This design was run with modified .lib files in place of the original ASAP7 PDK's. Gate delays, capacitances and power were changed (see the excerpt below), so these are not the results of the original ASAP7. The PDK's .lef, .gds and wire RC files are unchanged.

--- config.mk ---
export PLATFORM = asap7
export DESIGN_NAME = hazard_forward_unit
export DESIGN_NICKNAME = d
export VERILOG_FILES = /design/src/rtl/hazard_forward_unit.sv
export SDC_FILE = /design/constraint.sdc
export NUM_CORES = 1
export LEC_CHECK = 0
export BUFFER_PORTS_ARGS = -buffer_cell BUFx2_ASAP7_75t_R
export CORE_AREA = 2.5 2.5 16.1 13.6
export CORNER = WC
export CTS_CLUSTER_SIZE = 16
export DETAILED_ROUTE_END_ITERATION = 6
export DIE_AREA = 0 0 18.6 16.1
export GPL_TIMING_DRIVEN = 0
export PLACE_DENSITY = 0.86
export SYNTH_ARGS = -nofsm -noshare
export SYNTH_HDL_FRONTEND = slang
export SYNTH_SLANG_ARGS = --single-unit
export WC_NLDM_LIB_FILES = /design/modified/asap7sc7p5t_AO_RVT_SS_nldm_211120.lib /design/modified/asap7sc7p5t_INVBUF_RVT_SS_nldm_220122.lib /design/modified/asap7sc7p5t_OA_RVT_SS_nldm_211120.lib /design/modified/asap7sc7p5t_SIMPLE_RVT_SS_nldm_211120.lib /design/modified/asap7sc7p5t_SEQ_RVT_SS_nldm_220123.lib
--- constraint.sdc ---
# times in ps, capacitances in fF
create_clock -name SYS_clk -period 599 [get_ports SYS_clk]
set_input_delay 29.95 -clock SYS_clk [delete_from_list [all_inputs] [get_ports SYS_clk]]
set_output_delay 29.95 -clock SYS_clk [all_outputs]
set_load 1 [all_outputs]
--- src/rtl/hazard_forward_unit.sv ---
`default_nettype none
// ============================================================================
// Module  : hazard_forward_unit
// Brief   : Hazard detection, operand forwarding, load-use stall, branch flush
//           and multi-cycle DMEM hold for the 5-stage negedge pipeline.
//           Optional macro HAZ_PERF_CNT_EN adds stall/flush/hold counters.
// Rev     : 1.0
// ============================================================================
module hazard_forward_unit #(
  parameter int DATA_W      = 32,
  parameter int REG_AW      = 5,
  parameter int MEM_LATENCY = 1,
  parameter int FLUSH_DEPTH = 1
) (
  input  logic              SYS_clk,
  input  logic              SYS_reset,
  input  logic              d_valid,
  input  logic [REG_AW-1:0] d_rs,
  input  logic [REG_AW-1:0] d_rt,
  input  logic              d_use_rs,
  input  logic              d_use_rt,
  input  logic              d_regwrite,
  input  logic              d_memread,
  input  logic              d_memwrite,
  input  logic [REG_AW-1:0] d_dest,
  input  logic [DATA_W-1:0] d_rs_data,
  input  logic [DATA_W-1:0] d_rt_data,
  input  logic [DATA_W-1:0] ex_result,
  input  logic [DATA_W-1:0] mem_result,
  input  logic [DATA_W-1:0] wb_result,
  input  logic              ex_branch_taken,
  output logic              stall_fd,
  output logic              bubble_ex,
  output logic              flush_fd,
  output logic              mem_hold,
  output logic [1:0]        fwd_sel_a,
  output logic [1:0]        fwd_sel_b,
  output logic [DATA_W-1:0] fwd_a,
  output logic [DATA_W-1:0] fwd_b
`ifdef HAZ_PERF_CNT_EN
  ,
  output logic [31:0]       perf_stall_cnt,
  output logic [31:0]       perf_flush_cnt,
  output logic [31:0]       perf_hold_cnt
`endif
);

  localparam int c_hold_w  = (MEM_LATENCY > 1) ? $clog2(MEM_LATENCY) : 1;
  localparam int c_flush_w = (FLUSH_DEPTH > 1) ? $clog2(FLUSH_DEPTH) : 1;
  localparam logic [c_hold_w-1:0]  c_hold_load  = c_hold_w'(MEM_LATENCY - 1);
  localparam logic [c_flush_w-1:0] c_flush_load = c_flush_w'(FLUSH_DEPTH - 1);

  typedef struct packed {
    logic              valid;
    logic              regwrite;
    logic              memread;
    logic              memop;
    logic [REG_AW-1:0] dest;
  } sb_entry_t;

  sb_entry_t             r_ex, r_mem, r_wb, w_d_entry;
  logic [c_hold_w-1:0]   r_hold_cnt;
  logic [c_flush_w-1:0]  r_flush_cnt;
  logic                  w_ex_a, w_mem_a, w_wb_a, w_ex_b, w_mem_b, w_wb_b;
  logic                  w_load_use;
  logic                  w_unused;

  function automatic logic hit(input sb_entry_t e, input logic [REG_AW-1:0] src,
                               input logic use_bit);
    return e.valid & e.regwrite & (e.dest == src) & (src != '0) & use_bit;
  endfunction

  function automatic logic [1:0] pick_sel(input logic ex_hit, input logic mem_hit,
                                          input logic wb_hit);
    if (ex_hit)       return 2'd3;
    else if (mem_hit) return 2'd2;
    else if (wb_hit)  return 2'd1;
    else              return 2'd0;
  endfunction

  assign w_d_entry = '{valid: 1'b1, regwrite: d_regwrite, memread: d_memread,
                       memop: d_memread | d_memwrite, dest: d_dest};

  assign w_ex_a  = hit(r_ex,  d_rs, d_use_rs);
  assign w_mem_a = hit(r_mem, d_rs, d_use_rs);
  assign w_wb_a  = hit(r_wb,  d_rs, d_use_rs);
  assign w_ex_b  = hit(r_ex,  d_rt, d_use_rt);
  assign w_mem_b = hit(r_mem, d_rt, d_use_rt);
  assign w_wb_b  = hit(r_wb,  d_rt, d_use_rt);

  assign fwd_sel_a = pick_sel(w_ex_a, w_mem_a, w_wb_a);
  assign fwd_sel_b = pick_sel(w_ex_b, w_mem_b, w_wb_b);

  always_comb begin
    fwd_a = d_rs_data;
    case (fwd_sel_a)
      2'd3:    fwd_a = ex_result;
      2'd2:    fwd_a = mem_result;
      2'd1:    fwd_a = wb_result;
      default: fwd_a = d_rs_data;
    endcase
  end

  always_comb begin
    fwd_b = d_rt_data;
    case (fwd_sel_b)
      2'd3:    fwd_b = ex_result;
      2'd2:    fwd_b = mem_result;
      2'd1:    fwd_b = wb_result;
      default: fwd_b = d_rt_data;
    endcase
  end

  // Hold dominates; a flush turns a pending load-use stall into a plain bubble.
  assign w_load_use = d_valid & r_ex.memread & (w_ex_a | w_ex_b);
  assign mem_hold   = (r_hold_cnt != '0);
  assign flush_fd   = ~SYS_reset & (ex_branch_taken | (r_flush_cnt != '0));
  assign stall_fd   = w_load_use & ~flush_fd & ~mem_hold;
  assign bubble_ex  = (w_load_use | flush_fd) & ~mem_hold;

  always_ff @(negedge SYS_clk or posedge SYS_reset) begin
    if (SYS_reset) begin
      r_ex        <= '0;
      r_mem       <= '0;
      r_wb        <= '0;
      r_hold_cnt  <= '0;
      r_flush_cnt <= '0;
    end else if (!mem_hold) begin
      r_wb  <= r_mem;
      r_mem <= r_ex;
      r_ex  <= (stall_fd | flush_fd | ~d_valid) ? '0 : w_d_entry;
      if (r_ex.valid & r_ex.memop)
        r_hold_cnt <= c_hold_load;
      if (ex_branch_taken)
        r_flush_cnt <= c_flush_load;
      else if (r_flush_cnt != '0)
        r_flush_cnt <= r_flush_cnt - c_flush_w'(1);
    end else begin
      r_hold_cnt <= r_hold_cnt - c_hold_w'(1);
    end
  end

`ifdef HAZ_PERF_CNT_EN
  always_ff @(negedge SYS_clk or posedge SYS_reset) begin
    if (SYS_reset) begin
      perf_stall_cnt <= '0;
      perf_flush_cnt <= '0;
      perf_hold_cnt  <= '0;
    end else begin
      if (stall_fd && (perf_stall_cnt != '1)) perf_stall_cnt <= perf_stall_cnt + 32'd1;
      if (flush_fd && (perf_flush_cnt != '1)) perf_flush_cnt <= perf_flush_cnt + 32'd1;
      if (mem_hold && (perf_hold_cnt  != '1)) perf_hold_cnt  <= perf_hold_cnt  + 32'd1;
    end
  end
`endif

  assign w_unused = ^{r_mem.memread, r_mem.memop, r_wb.memread, r_wb.memop};

endmodule
`default_nettype wire

--- asap7_excerpts/config.mk ---
# From asap7/config.mk (excerpt)
# A value set with ?= is a default, which the design's own settings replace.
export DONT_USE_CELLS          = *x1p*_ASAP7* *xp*_ASAP7*
export DONT_USE_CELLS          += SDF* ICG*
export IO_PLACER_H             ?= M4
export IO_PLACER_V             ?= M5
export PLACE_DENSITY ?= 0.60
export MIN_ROUTING_LAYER       ?= M2
export MIN_CLK_ROUTING_LAYER   ?= M4
export MAX_ROUTING_LAYER       ?= M7
--- asap7_excerpts/tech.lef ---
# From asap7/lef/asap7_tech_1x_201209.lef (excerpt)
LAYER M2
  TYPE ROUTING ;
  DIRECTION HORIZONTAL ;
  WIDTH 0.018 ;
  PITCH 0.045 0.036 ;
END M2
LAYER M3
  TYPE ROUTING ;
  DIRECTION VERTICAL ;
  PITCH 0.036 ;
  WIDTH 0.018 ;
END M3
LAYER M4
  TYPE ROUTING ;
  DIRECTION HORIZONTAL ;
  PITCH 0.048 ;
  WIDTH 0.024 ;
END M4
LAYER M5
  TYPE ROUTING ;
  DIRECTION VERTICAL ;
  PITCH 0.048 ;
  WIDTH 0.024 ;
END M5
LAYER M6
  TYPE ROUTING ;
  DIRECTION HORIZONTAL ;
  PITCH 0.064 ;
  WIDTH 0.032 ;
END M6
LAYER M7
  TYPE ROUTING ;
  DIRECTION VERTICAL ;
  PITCH 0.064 ;
  WIDTH 0.032 ;
  TYPE ROUTING ;
  DIRECTION VERTICAL ;
END M7
# From asap7/lef/asap7sc7p5t_28_R_1x_220121a.lef (excerpt)
SITE asap7sc7p5t
  CLASS CORE ;
  SIZE 0.054 BY 0.270 ;
END asap7sc7p5t
--- asap7_excerpts/setRC.tcl ---
# From asap7/setRC.tcl (excerpt)
# Resistance in kohm and capacitance in fF, per um of wire. Final timing uses extracted values instead.
set_layer_rc -layer M2 -resistance 4.62311E-02 -capacitance 1.84542E-01
set_layer_rc -layer M3 -resistance 3.63251E-02 -capacitance 1.53955E-01
set_layer_rc -layer M4 -resistance 2.03083E-02 -capacitance 1.89434E-01
set_layer_rc -layer M5 -resistance 1.93005E-02 -capacitance 1.71593E-01
set_layer_rc -layer M6 -resistance 1.18619E-02 -capacitance 1.76146E-01
set_layer_rc -layer M7 -resistance 1.25311E-02 -capacitance 1.47030E-01
set_wire_rc -signal -resistance 3.23151E-02 -capacitance 1.73323E-01
set_wire_rc -clock -resistance 5.13971E-02 -capacitance 1.44549E-01
--- asap7_excerpts/modified/cells.lib ---
/* Modified .lib (not the original ASAP7 values) */
/* Excerpt of the modified library that the flow read. It holds, for a selection of cell families,
   the type with the most total area after synthesis of the first run. The tables are samples, cut
   to their first index points. All files have the units and conditions of the first. Everything
   else is left out. */
/* /design/modified/asap7sc7p5t_AO_RVT_SS_nldm_211120.lib (modified) */
library (asap7sc7p5t_AO_RVT_SS_nldm_211120) {
  delay_model : table_lookup;
  capacitive_load_unit (1,ff);
  leakage_power_unit : "1pW";
  time_unit : "1ps";
  voltage_unit : "1V";
  nom_voltage : 0.63;
  lu_table_template (delay_template_7x7_x1) {
    variable_1 : input_net_transition;
    variable_2 : total_output_net_capacitance;
  }
  cell (AO31x2_ASAP7_75t_R) {
    area : 0.23328;
    leakage_power () {
      value : 2335.81;
    }
    pin (Y) {
      direction : output;
      function : "(A1 * A2 * A3) + (B)";
      timing () {
        related_pin : "A1";
        timing_sense : positive_unate;
        timing_type : combinational;
        cell_rise (delay_template_7x7_x1) {
          index_1 ("5, 10, 20");
          index_2 ("1.44, 2.88");
          values ( \
            "43.5846, 52.0343", \
            "45.4921, 53.9362", \
            "49.9898, 58.3907" \
          );
        }
      }
    }
    pin (A1) {
      direction : input;
      capacitance : 0.809632;
    }
    pin (A2) {
      direction : input;
      capacitance : 0.752247;
    }
    pin (A3) {
      direction : input;
      capacitance : 0.744877;
    }
    pin (B) {
      direction : input;
      capacitance : 0.678784;
    }
  }
}
/* /design/modified/asap7sc7p5t_INVBUF_RVT_SS_nldm_220122.lib (modified) */
library (asap7sc7p5t_INVBUF_RVT_SS_nldm_211120) {
  lu_table_template (delay_template_7x7_x1) {
    variable_1 : input_net_transition;
    variable_2 : total_output_net_capacitance;
  }
  cell (BUFx2_ASAP7_75t_R) {
    area : 0.0729;
    leakage_power () {
      value : 1263.55;
    }
    pin (Y) {
      direction : output;
      function : "A";
      timing () {
        related_pin : "A";
        timing_sense : positive_unate;
        timing_type : combinational;
        cell_rise (delay_template_7x7_x1) {
          index_1 ("5, 10");
          index_2 ("1.44, 2.88, 5.76");
          values ( \
            "23.6749, 28.8137, 38.1844", \
            "25.5151, 30.6768, 39.9512" \
          );
        }
      }
    }
    pin (A) {
      direction : input;
      capacitance : 0.450785;
    }
  }
  cell (INVx1_ASAP7_75t_R) {
    area : 0.04374;
    leakage_power () {
      value : 473.796;
    }
    pin (Y) {
      direction : output;
      function : "!A";
      timing () {
        related_pin : "A";
        timing_sense : negative_unate;
        timing_type : combinational;
        cell_rise (delay_template_7x7_x1) {
          index_1 ("5, 10, 20");
          index_2 ("0.72, 1.44");
          values ( \
            "12.5194, 18.4254", \
            "14.7489, 20.6956", \
            "19.1646, 25.2363" \
          );
        }
      }
    }
    pin (A) {
      direction : input;
      capacitance : 0.601917;
    }
  }
}
/* /design/modified/asap7sc7p5t_OA_RVT_SS_nldm_211120.lib (modified) */
library (asap7sc7p5t_OA_RVT_SS_nldm_211120) {
  lu_table_template (delay_template_7x7_x1) {
    variable_1 : input_net_transition;
    variable_2 : total_output_net_capacitance;
  }
  power_lut_template (power_template_7x7_x1) {
    variable_1 : input_transition_time;
    variable_2 : total_output_net_capacitance;
  }
  cell (OA31x2_ASAP7_75t_R) {
    area : 0.2187;
    leakage_power () {
      value : 2730.53;
    }
    pin (Y) {
      direction : output;
      function : "(A1 * B1) + (A2 * B1) + (A3 * B1)";
      timing () {
        related_pin : "A1";
        timing_sense : positive_unate;
        timing_type : combinational;
        cell_rise (delay_template_7x7_x1) {
          index_1 ("5, 10");
          index_2 ("1.44, 2.88");
          values ( \
            "49.8435, 57.8251", \
            "51.6694, 59.6757" \
          );
        }
      }
      internal_power () {
        related_pin : "B1";
        when : "(!A1 * !A2 * A3)";
        rise_power (power_template_7x7_x1) {
          index_1 ("5, 10, 20");
          index_2 ("1.44, 2.88");
          values ( \
            "0.104745, 0.108473", \
            "0.103813, 0.107259", \
            "0.102525, 0.105857" \
          );
        }
      }
    }
    pin (A1) {
      direction : input;
      capacitance : 0.919688;
    }
    pin (A2) {
      direction : input;
      capacitance : 0.924458;
    }
    pin (A3) {
      direction : input;
      capacitance : 1.12458;
    }
    pin (B1) {
      direction : input;
      capacitance : 0.522097;
    }
  }
}
/* /design/modified/asap7sc7p5t_SIMPLE_RVT_SS_nldm_211120.lib (modified) */
library (asap7sc7p5t_SIMPLE_RVT_SS_nldm_211120) {
  lu_table_template (delay_template_7x7_x1) {
    variable_1 : input_net_transition;
    variable_2 : total_output_net_capacitance;
  }
  power_lut_template (power_template_7x7_x1) {
    variable_1 : input_transition_time;
    variable_2 : total_output_net_capacitance;
  }
  cell (AND3x1_ASAP7_75t_R) {
    area : 0.08748;
    leakage_power () {
      value : 874.524;
    }
    pin (Y) {
      direction : output;
      function : "(A * B * C)";
      timing () {
        related_pin : "A";
        timing_sense : positive_unate;
        timing_type : combinational;
        cell_rise (delay_template_7x7_x1) {
          index_1 ("5, 10, 20");
          index_2 ("0.72, 1.44");
          values ( \
            "31.0685, 36.7203", \
            "32.2412, 37.8597", \
            "34.9294, 40.5644" \
          );
        }
      }
      internal_power () {
        related_pin : "C";
        rise_power (power_template_7x7_x1) {
          index_1 ("5, 10");
          index_2 ("0.72, 1.44, 2.88");
          values ( \
            "0.0654245, 0.0678557, 0.0703555", \
            "0.0638632, 0.0662403, 0.0687377" \
          );
        }
      }
    }
    pin (A) {
      direction : input;
      capacitance : 0.466368;
    }
    pin (B) {
      direction : input;
      capacitance : 0.434463;
    }
    pin (C) {
      direction : input;
      capacitance : 0.433792;
    }
  }
  cell (NAND3x2_ASAP7_75t_R) {
    area : 0.2916;
    leakage_power () {
      value : 1774.27;
    }
    pin (Y) {
      direction : output;
      function : "(!A) + (!B) + (!C)";
      timing () {
        related_pin : "A";
        timing_sense : negative_unate;
        timing_type : combinational;
        cell_rise (delay_template_7x7_x1) {
          index_1 ("5, 10");
          index_2 ("1.44, 2.88");
          values ( \
            "17.5713, 23.5866", \
            "19.4285, 25.3823" \
          );
        }
      }
    }
    pin (A) {
      direction : input;
      capacitance : 2.68929;
    }
    pin (B) {
      direction : input;
      capacitance : 2.6261;
    }
    pin (C) {
      direction : input;
      capacitance : 2.40483;
    }
  }
  cell (NOR3x2_ASAP7_75t_R) {
    area : 0.2916;
    leakage_power () {
      value : 2257.75;
    }
    pin (Y) {
      direction : output;
      function : "(!A * !B * !C)";
      timing () {
        related_pin : "A";
        timing_sense : negative_unate;
        timing_type : combinational;
        cell_rise (delay_template_7x7_x1) {
          index_1 ("5, 10, 20");
          index_2 ("1.44, 2.88, 5.76");
          values ( \
            "18.9692, 25.4431, 38.0371", \
            "20.3857, 26.9592, 39.5588", \
            "24.014, 30.4511, 43.2399" \
          );
        }
      }
    }
    pin (A) {
      direction : input;
      capacitance : 2.3282;
    }
    pin (B) {
      direction : input;
      capacitance : 2.26621;
    }
    pin (C) {
      direction : input;
      capacitance : 2.0834;
    }
  }
  cell (OR4x1_ASAP7_75t_R) {
    area : 0.10206;
    leakage_power () {
      value : 733.394;
    }
    pin (Y) {
      direction : output;
      function : "(A) + (B) + (C) + (D)";
      timing () {
        related_pin : "A";
        timing_sense : positive_unate;
        timing_type : combinational;
        cell_rise (delay_template_7x7_x1) {
          index_1 ("5, 10, 20");
          index_2 ("0.72, 1.44, 2.88");
          values ( \
            "17.5932, 22.0468, 30.5787", \
            "19.3035, 23.7578, 32.3363", \
            "22.5303, 26.994, 35.4733" \
          );
        }
      }
    }
    pin (A) {
      direction : input;
      capacitance : 0.531828;
    }
    pin (B) {
      direction : input;
      capacitance : 0.489485;
    }
    pin (C) {
      direction : input;
      capacitance : 0.485619;
    }
    pin (D) {
      direction : input;
      capacitance : 0.503948;
    }
  }
  cell (TIEHIx1_ASAP7_75t_R) {
    area : 0.04374;
    leakage_power () {
      value : 0.54169;
    }
    pin (H) {
      direction : output;
      function : "1";
    }
  }
  cell (XOR2x2_ASAP7_75t_R) {
    area : 0.16038;
    leakage_power () {
      value : 2402.82;
    }
    pin (Y) {
      direction : output;
      function : "(A * !B) + (!A * B)";
      timing () {
        related_pin : "A";
        timing_sense : positive_unate;
        timing_type : combinational;
        when : "!B";
        cell_rise (delay_template_7x7_x1) {
          index_1 ("5, 10");
          index_2 ("1.44, 2.88, 5.76");
          values ( \
            "35.3123, 41.8392, 53.0851", \
            "36.8694, 43.3823, 54.6202" \
          );
        }
      }
    }
    pin (A) {
      direction : input;
      capacitance : 0.754057;
    }
    pin (B) {
      direction : input;
      capacitance : 0.802029;
    }
  }
}
/* /design/modified/asap7sc7p5t_SEQ_RVT_SS_nldm_220123.lib (modified) */
library (asap7sc7p5t_SEQ_RVT_SS_nldm_220123) {
  lu_table_template (delay_template_7x7) {
    variable_1 : input_net_transition;
    variable_2 : total_output_net_capacitance;
  }
  power_lut_template (passive_power_template_7x1) {
    variable_1 : input_transition_time;
  }
  cell (DFFASRHQNx1_ASAP7_75t_R) {
    area : 0.37908;
    leakage_power () {
      value : 2602.85;
    }
    pin (QN) {
      direction : output;
      function : "IQN";
      timing () {
        related_pin : "CLK";
        timing_sense : non_unate;
        timing_type : rising_edge;
        cell_rise (delay_template_7x7) {
          index_1 ("5, 10, 20");
          index_2 ("0.72, 1.44");
          values ( \
            "101.051, 111.946", \
            "103.519, 114.434", \
            "108.502, 119.427" \
          );
        }
      }
    }
    pin (CLK) {
      direction : input;
      capacitance : 0.377564;
      internal_power () {
        when : "(!D * !RESETN * !SETN * !QN)";
        rise_power (passive_power_template_7x1) {
          index_1 ("5, 10, 20");
          values ( \
            "0.144342, 0.143273, 0.14158" \
          );
        }
      }
    }
    pin (D) {
      direction : input;
      capacitance : 0.459196;
    }
    pin (RESETN) {
      direction : input;
      capacitance : 0.612502;
    }
    pin (SETN) {
      direction : input;
      capacitance : 0.892977;
    }
    ff (IQN,IQNN) {
      clear : "!SETN";
      clocked_on : "CLK";
      next_state : "!D";
      preset : "!RESETN";
    }
  }
}
(results with the modified .lib)
* Word-level counts from Yosys, hierarchy flattened
Index checks and enable logic that the tools add are counted.
** Storage, ports and cells
- Register bits after elaboration :: 24
- Word-level logic and storage cells :: 77
** Cells by class
- $add $sub $neg :: 2
- Equality and inequality tests :: 12
- Multiplexer cells :: 12
- Bitwise gates (word level) :: 37
- Reductions and logical operators :: 2
** Operators with widths (count)
- 32-bit case mux with 3 select lines :: 2
- 5-bit == test :: 6
- 1-bit bitwise AND :: 27
- 5-bit nonzero test :: 2
- 9-bit two-way mux :: 1
- 2-bit == test, second input constant :: 4
- 2-bit two-way mux :: 4
- 1-bit OR :: 6
- 1-bit two-way mux :: 5
- 2-bit by 1-bit == test with 1-bit output, second input constant :: 2
- 1-bit NOT :: 4
- 1-bit subtractor, second input constant :: 2

* Logic depth before layout (Yosys ltp)
Gate-level depths: netlist of the first run.
- Word-level depth :: 11
- Gate-level depth with buffers :: 7
- Depth with buffers taken out :: 5

* Use of the excerpt's cells after synthesis of the first run
** Cells by type
- OA31x2 :: count 63, total area 13.778 µm²
- AND3x1 :: count 102, total area 8.923 µm²
- DFFASRHQNx1 :: count 22, total area 8.340 µm²
- AO31x2 :: count 31, total area 7.232 µm²
- OR4x1 :: count 62, total area 6.328 µm²
- BUFx2 :: count 60, total area 4.374 µm²
- XOR2x2 :: count 20, total area 3.208 µm²
- INVx1 :: count 24, total area 1.050 µm²
- NAND3x2 :: count 2, total area 0.583 µm²
- NOR3x2 :: count 2, total area 0.583 µm²
- TIEHIx1 :: count 1, total area 0.044 µm²
- other types (26) :: count 162, total area 17.496 µm²
- all cells :: count 551, total area 71.938 µm²

(results with the modified .lib)
==> results of run 1 <==
==> layer usage <==
metal | track usage | vias to the layer above
M5 | 0.0649 | 2
M4 | 0.0583 | 173
M6 | 0 | 2
M7 | 0 | -
M3 | 0.201 | 828
M1 | - | 2826
M2 | 0.223 | 3995
==> layout make-up <==
cell class	instances	area (um2)
sequential	22	8.34
inverter	23	1.02
buffer	72	8.65
tie	23	1.01
clock inverter	23	1.05
timing repair buffer	318	28.3
clock buffer	3	0.306
tap	80	2.33
multi-input combinational	428	56.8
fill	754	38.6
==> through the flow <==
stage / TNS [ps] / total power, uW / setup WS (ps) / utilization / area, um2
floorplan: -15312 / 57.9 / -227 / - / 74.6
global placement: -20073 / 79.9 / -291 / 0.651 / 95.3
detailed placement: -20309 / 80.6 / -295 / 0.651 / 95.3
CTS: -25170 / 107 / -373 / 0.721 / 106
global route: -27406 / 115 / -399 / 0.736 / 108
finish: -26447 / 109 / -385 / 0.736 / 108
==> where the power goes <==
| part | switching [uW] | internal [uW] |
|---|---|---|
| clock | 20.0 | 8.97 |
| combinational | 29.8 | 31.4 |
| sequential | 1.02 | 17.1 |
==> placed cells by master, fill, tap and decap left out, types with 3 or more instances in the layout <==
cell type    synthesis  layout
OR2x2                3       3
AO21x1              33      33
BUFx3               12     120
XNOR2x1              7       7
BUFx12f              3      15
AND4x1              35      35
INVx1               24      44
BUFx4                0       3
OA31x2              63      63
NOR2x1               5       3
DFFASRHQNx1         22      22
AND2x2               7       5
NOR3x2               2       3
BUFx4f               0       9
OR4x1               62      62
TIEHIx1              1      22
XOR2x2              20      20
OA21x2              32      32
NAND2x2              2       5
BUFx6f               1      48
AND3x1             102     102
AO31x2              31      31
BUFx2               60     198
==> repair_timing <==
item                       CTS  global route
setup endpoints to repair   78            78
pin swaps                   31            25
gates cloned                10             2
gates resized for setup    159            39
setup buffers               44            10
==> cell families after synthesis <==
kind of cell           share of synthesized area
AO/OA/AOI/OAI                              0.391
XOR/XNOR                                  0.0638
buffers and inverters                      0.103
other                                    0.00122
AND/OR/NAND/NOR                            0.325
flip-flops                                 0.116
==> state kept, by name (all words and copies together) (netlist names) <==
signal / cells
r_mem: 7
r_ex: 8
r_wb: 7
==> synthesized netlist by cell type (all sizes together) <==
master	instances
OA31	63
AND5	1
AND2	7
OA33	2
TIELO	1
AO21	33
DFFASRHQN	22
NOR2	5
NOR3	4
NAND2	4
AND3	102
AO31	31
OAI22	1
AND4	36
TIEHI	1
XOR2	20
BUF	76
OR2	4
OA21	32
OR4	63
OR3	2
AOI22	1
NAND3	3
INV	24
XNOR2	8
AOI211	2
OR5	3
==> how the worst max path moves through the flow <==
| stage | slack, ps | to | start |
|---|---|---|---|
| final | -385 | fwd_a[3] | r_ex[4]$_DFF_NP0_ |
| after global routing | -399 | fwd_a[11] | r_ex[3]$_DFF_NP0_ |
| after CTS | -373 | fwd_b[31] | r_mem[1]$_DFF_NP0_ |
| after detailed placement | -295 | fwd_b[31] | r_mem[2]$_DFF_NP0_ |
| after global placement | -291 | fwd_b[31] | r_mem[2]$_DFF_NP0_ |
| after floorplan | -227 | fwd_a[0] | r_mem[0]$_DFF_NP0_ |
==> results.md, run 1 <==
* Status: complete, but fails checks
* Violated checks: setup timing
* Crit Path Max Fanout at 8
* Final WS setup at -385 ps
* Hold slack final at 101 ps
* Synthesized cell area at 71.9 um2
* Core Region at 146 um2
* RSZ-0062 raised after global routing: yes
* Vias per cell at ~8
* Arr. time, crit path at 954 ps
* Peak VDD IR at about 0.00074 V
* Worst skew pair latency at around 110 ps
* Reg2reg path depth at 11
* Sequential cell area fraction in the yosys report at 0.116
* Clock sink count at 22
* Critical Path Start Type: flop
* R2R Path End: r_ex[7]$_DFF_NP0_
* # hold bufs at CTS at 0
* Reg2Reg Setup Slack at 25 ps
* Grt ovf at 0
* Final GP Congestion at 0.575
* Final setup fails at 74
* First-pass GRT wire length at 4.18 mm
* Clock transition at path regs at 24 ps
* Die area at 299 um2
* CP Depth at 10
* CP bufs+invs at 5
* Distinct cells, synth at 37
* Initial Utilization at 0.491
* Wire per inst at 3.03 um
* Ys Warns at 1
* TritonCTS clock tree: done
* Root buf cell: BUFx4
* Clock skew at 7.48 ps
* Static leakage at 1.06 uW
* Post-synth top area share at 0.192
* Crit. End Element: output pin
* Syn Area/Cell at ~0.13 um2
* Hold_sp: r_mem[8]$_DFF_NP0_
* Launch point of the worst reg-to-reg path: r_ex[3]$_DFF_NP0_
* N_diodes at 0
* HP Class: flop to flop
* Die Y at roughly 16 um
* Port Buffers at 253
* Final wirelength at 3.01 mm
* Synth top area cells: OA31x2 (19%), AND3x1 (12%), DFFASRHQNx1 (12%)
* Power Density at 1020 nW/um2
* Pin count of the biggest net entering global routing at 24
* Synth-to-Final Area Change at 49.8%
* Non-Filler Instances at roughly 990
* Fin. max-slew vios at 0
* Vias in the first global route at 7218
* Crit-path max cell delay at 137 ps
* Post-route M2 wirelength at 926 um
* CTS H-tree lvls at 1
* Worst hold path cell count at 1
* Share of layout cells above drive strength 1 at 0.626
* Worst-Margin Slew at roughly 110 ps
* Placed insts at 905
* DRT iter0 DRCs at 156
* DRT Pass-1 Iters at 4
* Hold EP: r_wb[8]$_DFF_NP0_
* Max_cap viols at 0
* Endpoints failing hold at 0
* Relative slew slack at 0.648
* CTS Buffer Depth at 2
* Req. time, crit path at 569 ps
* Cell accounting for the most synthesized area: OA31x2
* Dpl hpwl at ~2.3 mm
* Cells along the critical path: BUFx3, XOR2x2, AND4x1, BUFx6f, AND2x4, NOR3x2, BUFx6f, BUFx12f, OA31x2, BUFx3
* Final net count at 1097
* CP max stage cell: DFFASRHQNx1
* Antenna-violating nets left at 0
* Cts bufs inserted at 3
* WL M4 at 530 um
* Num rows at 40
* Total GRT Usage at 0.111
* Mapped Cells at about 550
* Seq cells post-synth at 22
* DRC errors left at 0
* I/O Pins at 256
* CP top delay family: buffers and inverters
* Via count at 7826
* Crit path kind: flop to output pin
* M3 WL at 1.27 mm
* Die Span X at between 15 and 20 um
Note: power is estimated with default switching activity, not from simulation.
==> inputs of run 2 (changes only) <==
--- a/config.mk
+++ b/config.mk
@@ -13,6 +13,7 @@
 export DIE_AREA = 0 0 18.6 16.1
 export GPL_TIMING_DRIVEN = 0
 export PLACE_DENSITY = 0.86
+export SETUP_SLACK_MARGIN = 15.0
 export SYNTH_ARGS = -nofsm -noshare
 export SYNTH_HDL_FRONTEND = slang
 export SYNTH_SLANG_ARGS = --single-unit
(results with the modified .lib)
==> results.md, run 2 (synthesis results as in run 1) <==
* Status: complete, but fails checks
* Violated checks: setup timing
* Die Y at 16.1 um (unchanged)
* M2 usage at 0.223 (-0.000231)
* CTS H-tree lvls at 1 (unchanged)
* Port Buffers at 253 (unchanged)
* Largest regs: r_ex x8, r_mem x7, r_wb x7
* CP bufs+invs at 5 (unchanged)
* Reg with most FFs: r_ex
* CP top delay family: buffers and inverters
* Post-route M2 wirelength at 918 um (-0.86%)
* Most frequent cells in the layout: BUFx2 (198), BUFx3 (130), AND3x1 (102)
* Static leakage at 1.08 uW (+1.2%)
* HP Class: flop to flop
* Crit path kind: flop to output pin
* Clock sink count at 22 (unchanged)
* Crit Path Max Fanout at 8 (unchanged)
* M4 GRT Util at 0.0582 (-0.000131)
* Endpoints failing hold at 0 (unchanged)
* Dpl hpwl at 2.32 mm (unchanged)
* Peak VDD IR at 0.000700 V (-5.2%)
* Clock transition at path regs at 24 ps (about the same)
* Final GP Congestion at 0.575 (unchanged)
* Final setup fails at 77 (+4.1%)
* Crit-path max cell delay at 138 ps (about the same)
* Final WS setup at -387 ps (-2.20 ps)
* Clock skew at 8.59 ps (+1.11 ps)
* Num rows at 40 (unchanged)
* Layout Utilization at 0.741 (+0.00478)
* Arr. time, crit path at 956 ps (+2 ps)
* Max_cap viols at 0 (unchanged)
* Crit. End Element: output pin
* Fin. max-slew vios at 0 (unchanged)
* Die Span X at 18.6 um (unchanged)
* First-pass GRT wire length at 4.18 mm (about the same)
* Root buf cell: BUFx4
* Relative slew slack at 0.615 (-0.0326)
* Critical Path Start Type: flop
* Pin count of the biggest net entering global routing at 24 (unchanged)
* Cts bufs inserted at 3 (unchanged)
* I/O Pins at 256 (unchanged)
* Final net count at 1103 (+0.55%)
* M3 Usage GRT at 0.203 (+0.00197)
* N_diodes at 0 (unchanged)
* Vias per cell at 7.90 (about the same)
* DRC errors left at 0 (unchanged)
* Worst-Margin Slew at 123 ps (+10.4 ps)
* Via count at 7881 (+0.70%)
* Initial Utilization at 0.491 (unchanged)
* Max FFs per register at 8 (unchanged)
* Share of layout cells above drive strength 1 at 0.629 (+0.00244)
* Worst skew pair latency at 111 ps (about the same)
* Power Total at 110 uW (+0.63%)
* RSZ-0062 raised after global routing: yes
* Core Region at 146 um2 (unchanged)
* # hold bufs at CTS at 0 (unchanged)
* Die area at 299 um2 (unchanged)
* DRT iter0 DRCs at 151 (-3.2%)
* WL M4 at 530 um (unchanged)
* GRT busiest layer: M2
* CTS Buffer Depth at 2 (unchanged)
* Power Density at 1020 nW/um2 (about the same)
* M3 WL at 1.28 mm (+0.71%)
* DRT Pass-1 Iters at 4 (unchanged)
* Cells along the critical path: BUFx3, XOR2x2, AND4x1, BUFx6f, AND2x4, NOR3x2, BUFx6f, BUFx12f, OA31x2, BUFx3
* Synth-to-Final Area Change at 50.8%
* Antenna-violating nets left at 0 (unchanged)
* TritonCTS clock tree: done
* # fillers at 732 (-2.9%)
* Total GRT Usage at 0.111 (+0.000158)
* Req. time, crit path at 569 ps (about the same)
* Wire per inst at 3.02 um (-0.34%)
* Commonest non-fill, non-tap cell in the layout: BUFx2
* Grt ovf at 0 (unchanged)
* Vias in the first global route at 7245 (+0.37%)
* CP max stage cell: DFFASRHQNx1
* Final wirelength at 3.02 mm (+0.27%)
run 2: cell count changes in the layout (fill, tap and decap cells not counted):
| cell | change |
|---|---|
| AND2x2 | -1 |
| AND2x4 | +1 |
| BUFx12f | +2 |
| BUFx3 | +10 |
| BUFx4f | -4 |
| BUFx6f | -2 |
run 2: routing by layer:
layer / vias to the layer above / part of all wire
M1: 2839 / -
M5: 0 / 0.096
M7: - / 0
M4: 190 / 0.18
M2: 4008 / 0.30
M6: 0 / 0
M3: 844 / 0.42
run 2: area by class of cell:
cell class	count	area (um2)	share of cell area
clock buffers	3	0.306	0.00282
flip-flops and latches	22	8.34	0.0769
repair buffers	324	28.9	0.266
plain buffers	72	8.69	0.0801
tie cells	23	1.01	0.00927
well taps	80	2.33	0.0215
inverters	23	1.02	0.00941
multi-input cells	428	56.9	0.524
clock inverters	23	1.05	0.00968
run 2: path summary, 6_finish.rpt:
| kind | start | end | slack [ps] | cells past startpoint |
|---|---|---|---|---|
| min in group asynchronous | SYS_reset | r_ex[7]$_DFF_NP0_ | 226 | 2 |
| worst min register to register | r_mem[8]$_DFF_NP0_ | r_wb[8]$_DFF_NP0_ | 101 | 1 |
| max in group asynchronous | SYS_reset | r_wb[4]$_DFF_NP0_ | 286 | 3 |
| worst max-delay path | r_ex[4]$_DFF_NP0_ | fwd_a[3] | -387 | 10 |
| worst min-delay path | r_mem[8]$_DFF_NP0_ | r_wb[8]$_DFF_NP0_ | 101 | 1 |
| worst max register to register | r_ex[3]$_DFF_NP0_ | r_ex[6]$_DFF_NP0_ | 22 | 11 |
run 2: where the power goes:
| group | internal [uW] | switching, uW |
|---|---|---|
| Sequential | 17.1 | 1.01 |
| Combinational | 31.9 | 30.1 |
| Clock | 8.97 | 19.9 |
run 2: stage by stage:
step	TNS (ps)	area, um2	std cells	hold WS [ps]	setup WS [ps]
after global routing	-27385	108	998	101	-401
after detailed placement	-20309	95.3	905	104	-295
after global placement	-20073	95.3	905	100	-291
after CTS	-25245	106	983	101	-373
final	-26397	108	998	101	-387
after floorplan	-15312	74.6	572	70.5	-227
run 2: what timing repair did:
| item | in CTS | in global routing |
|---|---|---|
| setup endpoints to repair | 78 | 78 |
| gates resized for setup | 161 | 39 |
| setup buffers | 47 | 13 |
| pin swaps | 33 | 29 |
| gates cloned | 10 | 2 |
==> inputs of run 3 (changes only) <==
--- a/config.mk
+++ b/config.mk
@@ -6,14 +6,14 @@
 export NUM_CORES = 1
 export LEC_CHECK = 0
 export BUFFER_PORTS_ARGS = -buffer_cell BUFx2_ASAP7_75t_R
-export CORE_AREA = 2.5 2.5 16.1 13.6
+export CORE_AREA = 2.5 2.5 21.6 18
 export CORNER = WC
 export CTS_CLUSTER_SIZE = 16
 export DETAILED_ROUTE_END_ITERATION = 6
-export DIE_AREA = 0 0 18.6 16.1
+export DIE_AREA = 0 0 24.1 20.5
 export GPL_TIMING_DRIVEN = 0
-export PLACE_DENSITY = 0.86
-export SETUP_SLACK_MARGIN = 15.0
+export PLACE_DENSITY = 0.53
+export SETUP_SLACK_MARGIN = 5.0
 export SYNTH_ARGS = -nofsm -noshare
 export SYNTH_HDL_FRONTEND = slang
 export SYNTH_SLANG_ARGS = --single-unit
(results with the modified .lib)
==> results.md, run 3 (synthesis results as in run 1) <==
* Cts bufs inserted at 3 (unchanged)
* CTS H-tree lvls at 1 (unchanged)
* Pin count of the biggest net entering global routing at 17 (-29%)
* Root buf cell: BUFx4
* Die area at 494 um2 (+65%)
* DRT iter0 DRCs at 115 (-24%)
* Worst-Margin Slew at 113 ps (-10.3 ps)
* Worst skew pair latency at 108 ps (-3 ps)
* Clock skew at 5.75 ps (-2.84 ps)
* Clock sink count at 22 (unchanged)
* CP bufs+invs at 5 (unchanged)
* Dpl hpwl at 2.71 mm (+17%)
* Antenna-violating nets left at 0 (unchanged)
* Clock transition at path regs at 23 ps (about the same)
* Die Span X at 24.1 um (+30%)
* CP top delay family: simple AND/OR/NAND/NOR gates
* I/O Pins at 256 (unchanged)
* Max FFs per register at 8 (unchanged)
* Num rows at 56 (+40%)
* Synth-to-Final Area Change at 54.2%
* Violated checks: setup timing
* RSZ-0062 raised after global routing: yes
* Crit path top cell by count: BUFx6f
* First-pass GRT wire length at 4.61 mm (+10%)
* Final setup fails at 78 (+1.3%)
* Total GRT Usage at 0.0773 (-0.0335)
* DRC errors left at 0 (unchanged)
* Critical Path Start Type: flop
* Reg with most FFs: r_ex
* Area of the multi-input gates at 56.9 um2 (+0.10%)
* Peak VDD IR at 0.000665 V (-4.9%)
* Port Buffers at 253 (unchanged)
* HP Class: flop to flop
* Largest regs: r_ex x8, r_mem x7, r_wb x7
* Core Region at 288 um2 (+97%)
* Power Density at 969 nW/um2 (-4.5%)
* Share of layout cells above drive strength 1 at 0.625 (-0.00327)
* Vias per cell at 7.54 (-4.5%)
* Most frequent cells in the layout: BUFx2 (190), BUFx3 (119), AND3x1 (102)
* Cells along the critical path: BUFx3, XNOR2x1, OR5x2, NOR2x2, BUFx6f, BUFx6f, BUFx12f, AND3x1, OA31x2, BUFx6f
* Static leakage at 1.13 uW (+5.3%)
* # fillers at 1520 (+110%)
* Crit-path max cell delay at 113 ps (-25 ps)
* CTS Buffer Depth at 2 (unchanged)
* TritonCTS clock tree: done
* Crit Path Max Fanout at 10 (+2)
* Arr. time, crit path at 944 ps (-13 ps)
* Vias in the first global route at 7091 (-2.1%)
* Endpoints failing hold at 0 (unchanged)
* Initial Utilization at 0.250 (-0.242)
* Final net count at 1096 (-0.63%)
* Die Y at 20.5 um (+27%)
* Layout Utilization at 0.385 (-0.356)
* Final GP Congestion at 0.579 (+0.73%)
* Req. time, crit path at 569 ps (about the same)
* Status: complete, but fails checks
* Wire per inst at 3.29 um (+8.9%)
* Final WS setup at -375 ps (+12.7 ps)
* CP max stage cell: DFFASRHQNx1
* DRT Pass-1 Iters at 4 (unchanged)
* Commonest non-fill, non-tap cell in the layout: BUFx2
* N_diodes at 0 (unchanged)
* Fin. max-slew vios at 0 (unchanged)
* Relative slew slack at 0.647 (+0.0322)
* Hold slack final at 96.3 ps (-4.73 ps)
* # hold bufs at CTS at 0 (unchanged)
* Final Cell Area at 111 um2 (+2.2%)
* Instance area at placement at 96.5 um2 (+1.2%)
* Register area at 8.34 um2 (unchanged)
* Crit path kind: flop to output pin
* Final wirelength at 3.37 mm (+12%)
* Via count at 7705 (-2.2%)
* Grt ovf at 0 (unchanged)
* Crit. End Element: output pin
* Max_cap viols at 0 (unchanged)
==> run 3: cell count changes in the layout (fill, tap and decap cells not counted), sizes merged <==
cell / change
BUF: -7
INV: -1
==> run 3: worst reg2reg max path, stage by stage (launching register included) <==
cell and delay [ps]:
DFFASRHQNx1 129, BUFx3 42, XOR2x2 43, AND4x1 29
BUFx6f 33, NAND2x2 50, AO21x1 62, BUFx3 35
BUFx6f 27, BUFx6f 23, BUFx6f 23, AND3x1 31
==> run 3: area by class of cell <==
cell class | instances | share of cell area
multi-input combinational | 428 | 0.513
timing repair buffer | 316 | 0.258
tap | 112 | 0.0295
tie | 23 | 0.00907
buffer | 73 | 0.0943
inverter | 23 | 0.00920
clock inverter | 22 | 0.00868
sequential | 22 | 0.0752
clock buffer | 3 | 0.00276
==> run 3: path summary, 6_finish.rpt <==
kind                                     from                 to  slack, ps  cells after the start
min in group asynchronous           SYS_reset  r_ex[2]$_DFF_NP0_        224                      2
setup / recovery           r_mem[0]$_DFF_NP0_          fwd_b[28]       -375                     10
hold reg to reg            r_mem[8]$_DFF_NP0_  r_wb[8]$_DFF_NP0_         96                      1
setup reg to reg            r_ex[3]$_DFF_NP0_  r_ex[7]$_DFF_NP0_         31                     11
hold / removal             r_mem[8]$_DFF_NP0_  r_wb[8]$_DFF_NP0_         96                      1
max in group asynchronous           SYS_reset  r_wb[0]$_DFF_NP0_        291                      3
==> run 3: what timing repair did <==
item / CTS / global route
setup buffers: 48 / 8
gates cloned: 10 / 0
setup endpoints to repair: 78 / 78
resized for setup: 193 / 48
pin swaps: 42 / 23
==> run 3: per-layer routing <==
layer | vias up | routed length (um) | GRT usage
M7 | - | 0 | 0
M6 | 0 | 0 | 0
M5 | 0 | 363 | 0.0473
M4 | 183 | 461 | 0.0455
M3 | 595 | 1280 | 0.125
M2 | 4107 | 1260 | 0.168
M1 | 2820 | - | -
==> run 3: report_power, final <==
part	switching, uW	total [uW]	leakage, uW	internal (uW)
sequential	0.966	18.2	0.0301	17.2
combinational	29.8	62.8	1.10	31.9
clock	18.2	26.5	0.00853	8.37
==> run 3: metrics by stage <==
stage | setup WS [ps] | TNS (ps) | total power (uW) | std cells
after floorplan | -227 | -15312 | 57.9 | 572
after global placement | -303 | -21138 | 81.3 | 937
after detailed placement | -302 | -21041 | 81.8 | 938
after CTS | -373 | -25723 | 107 | 1017
after global routing | -393 | -27191 | 115 | 1022
final | -375 | -25659 | 107 | 1022
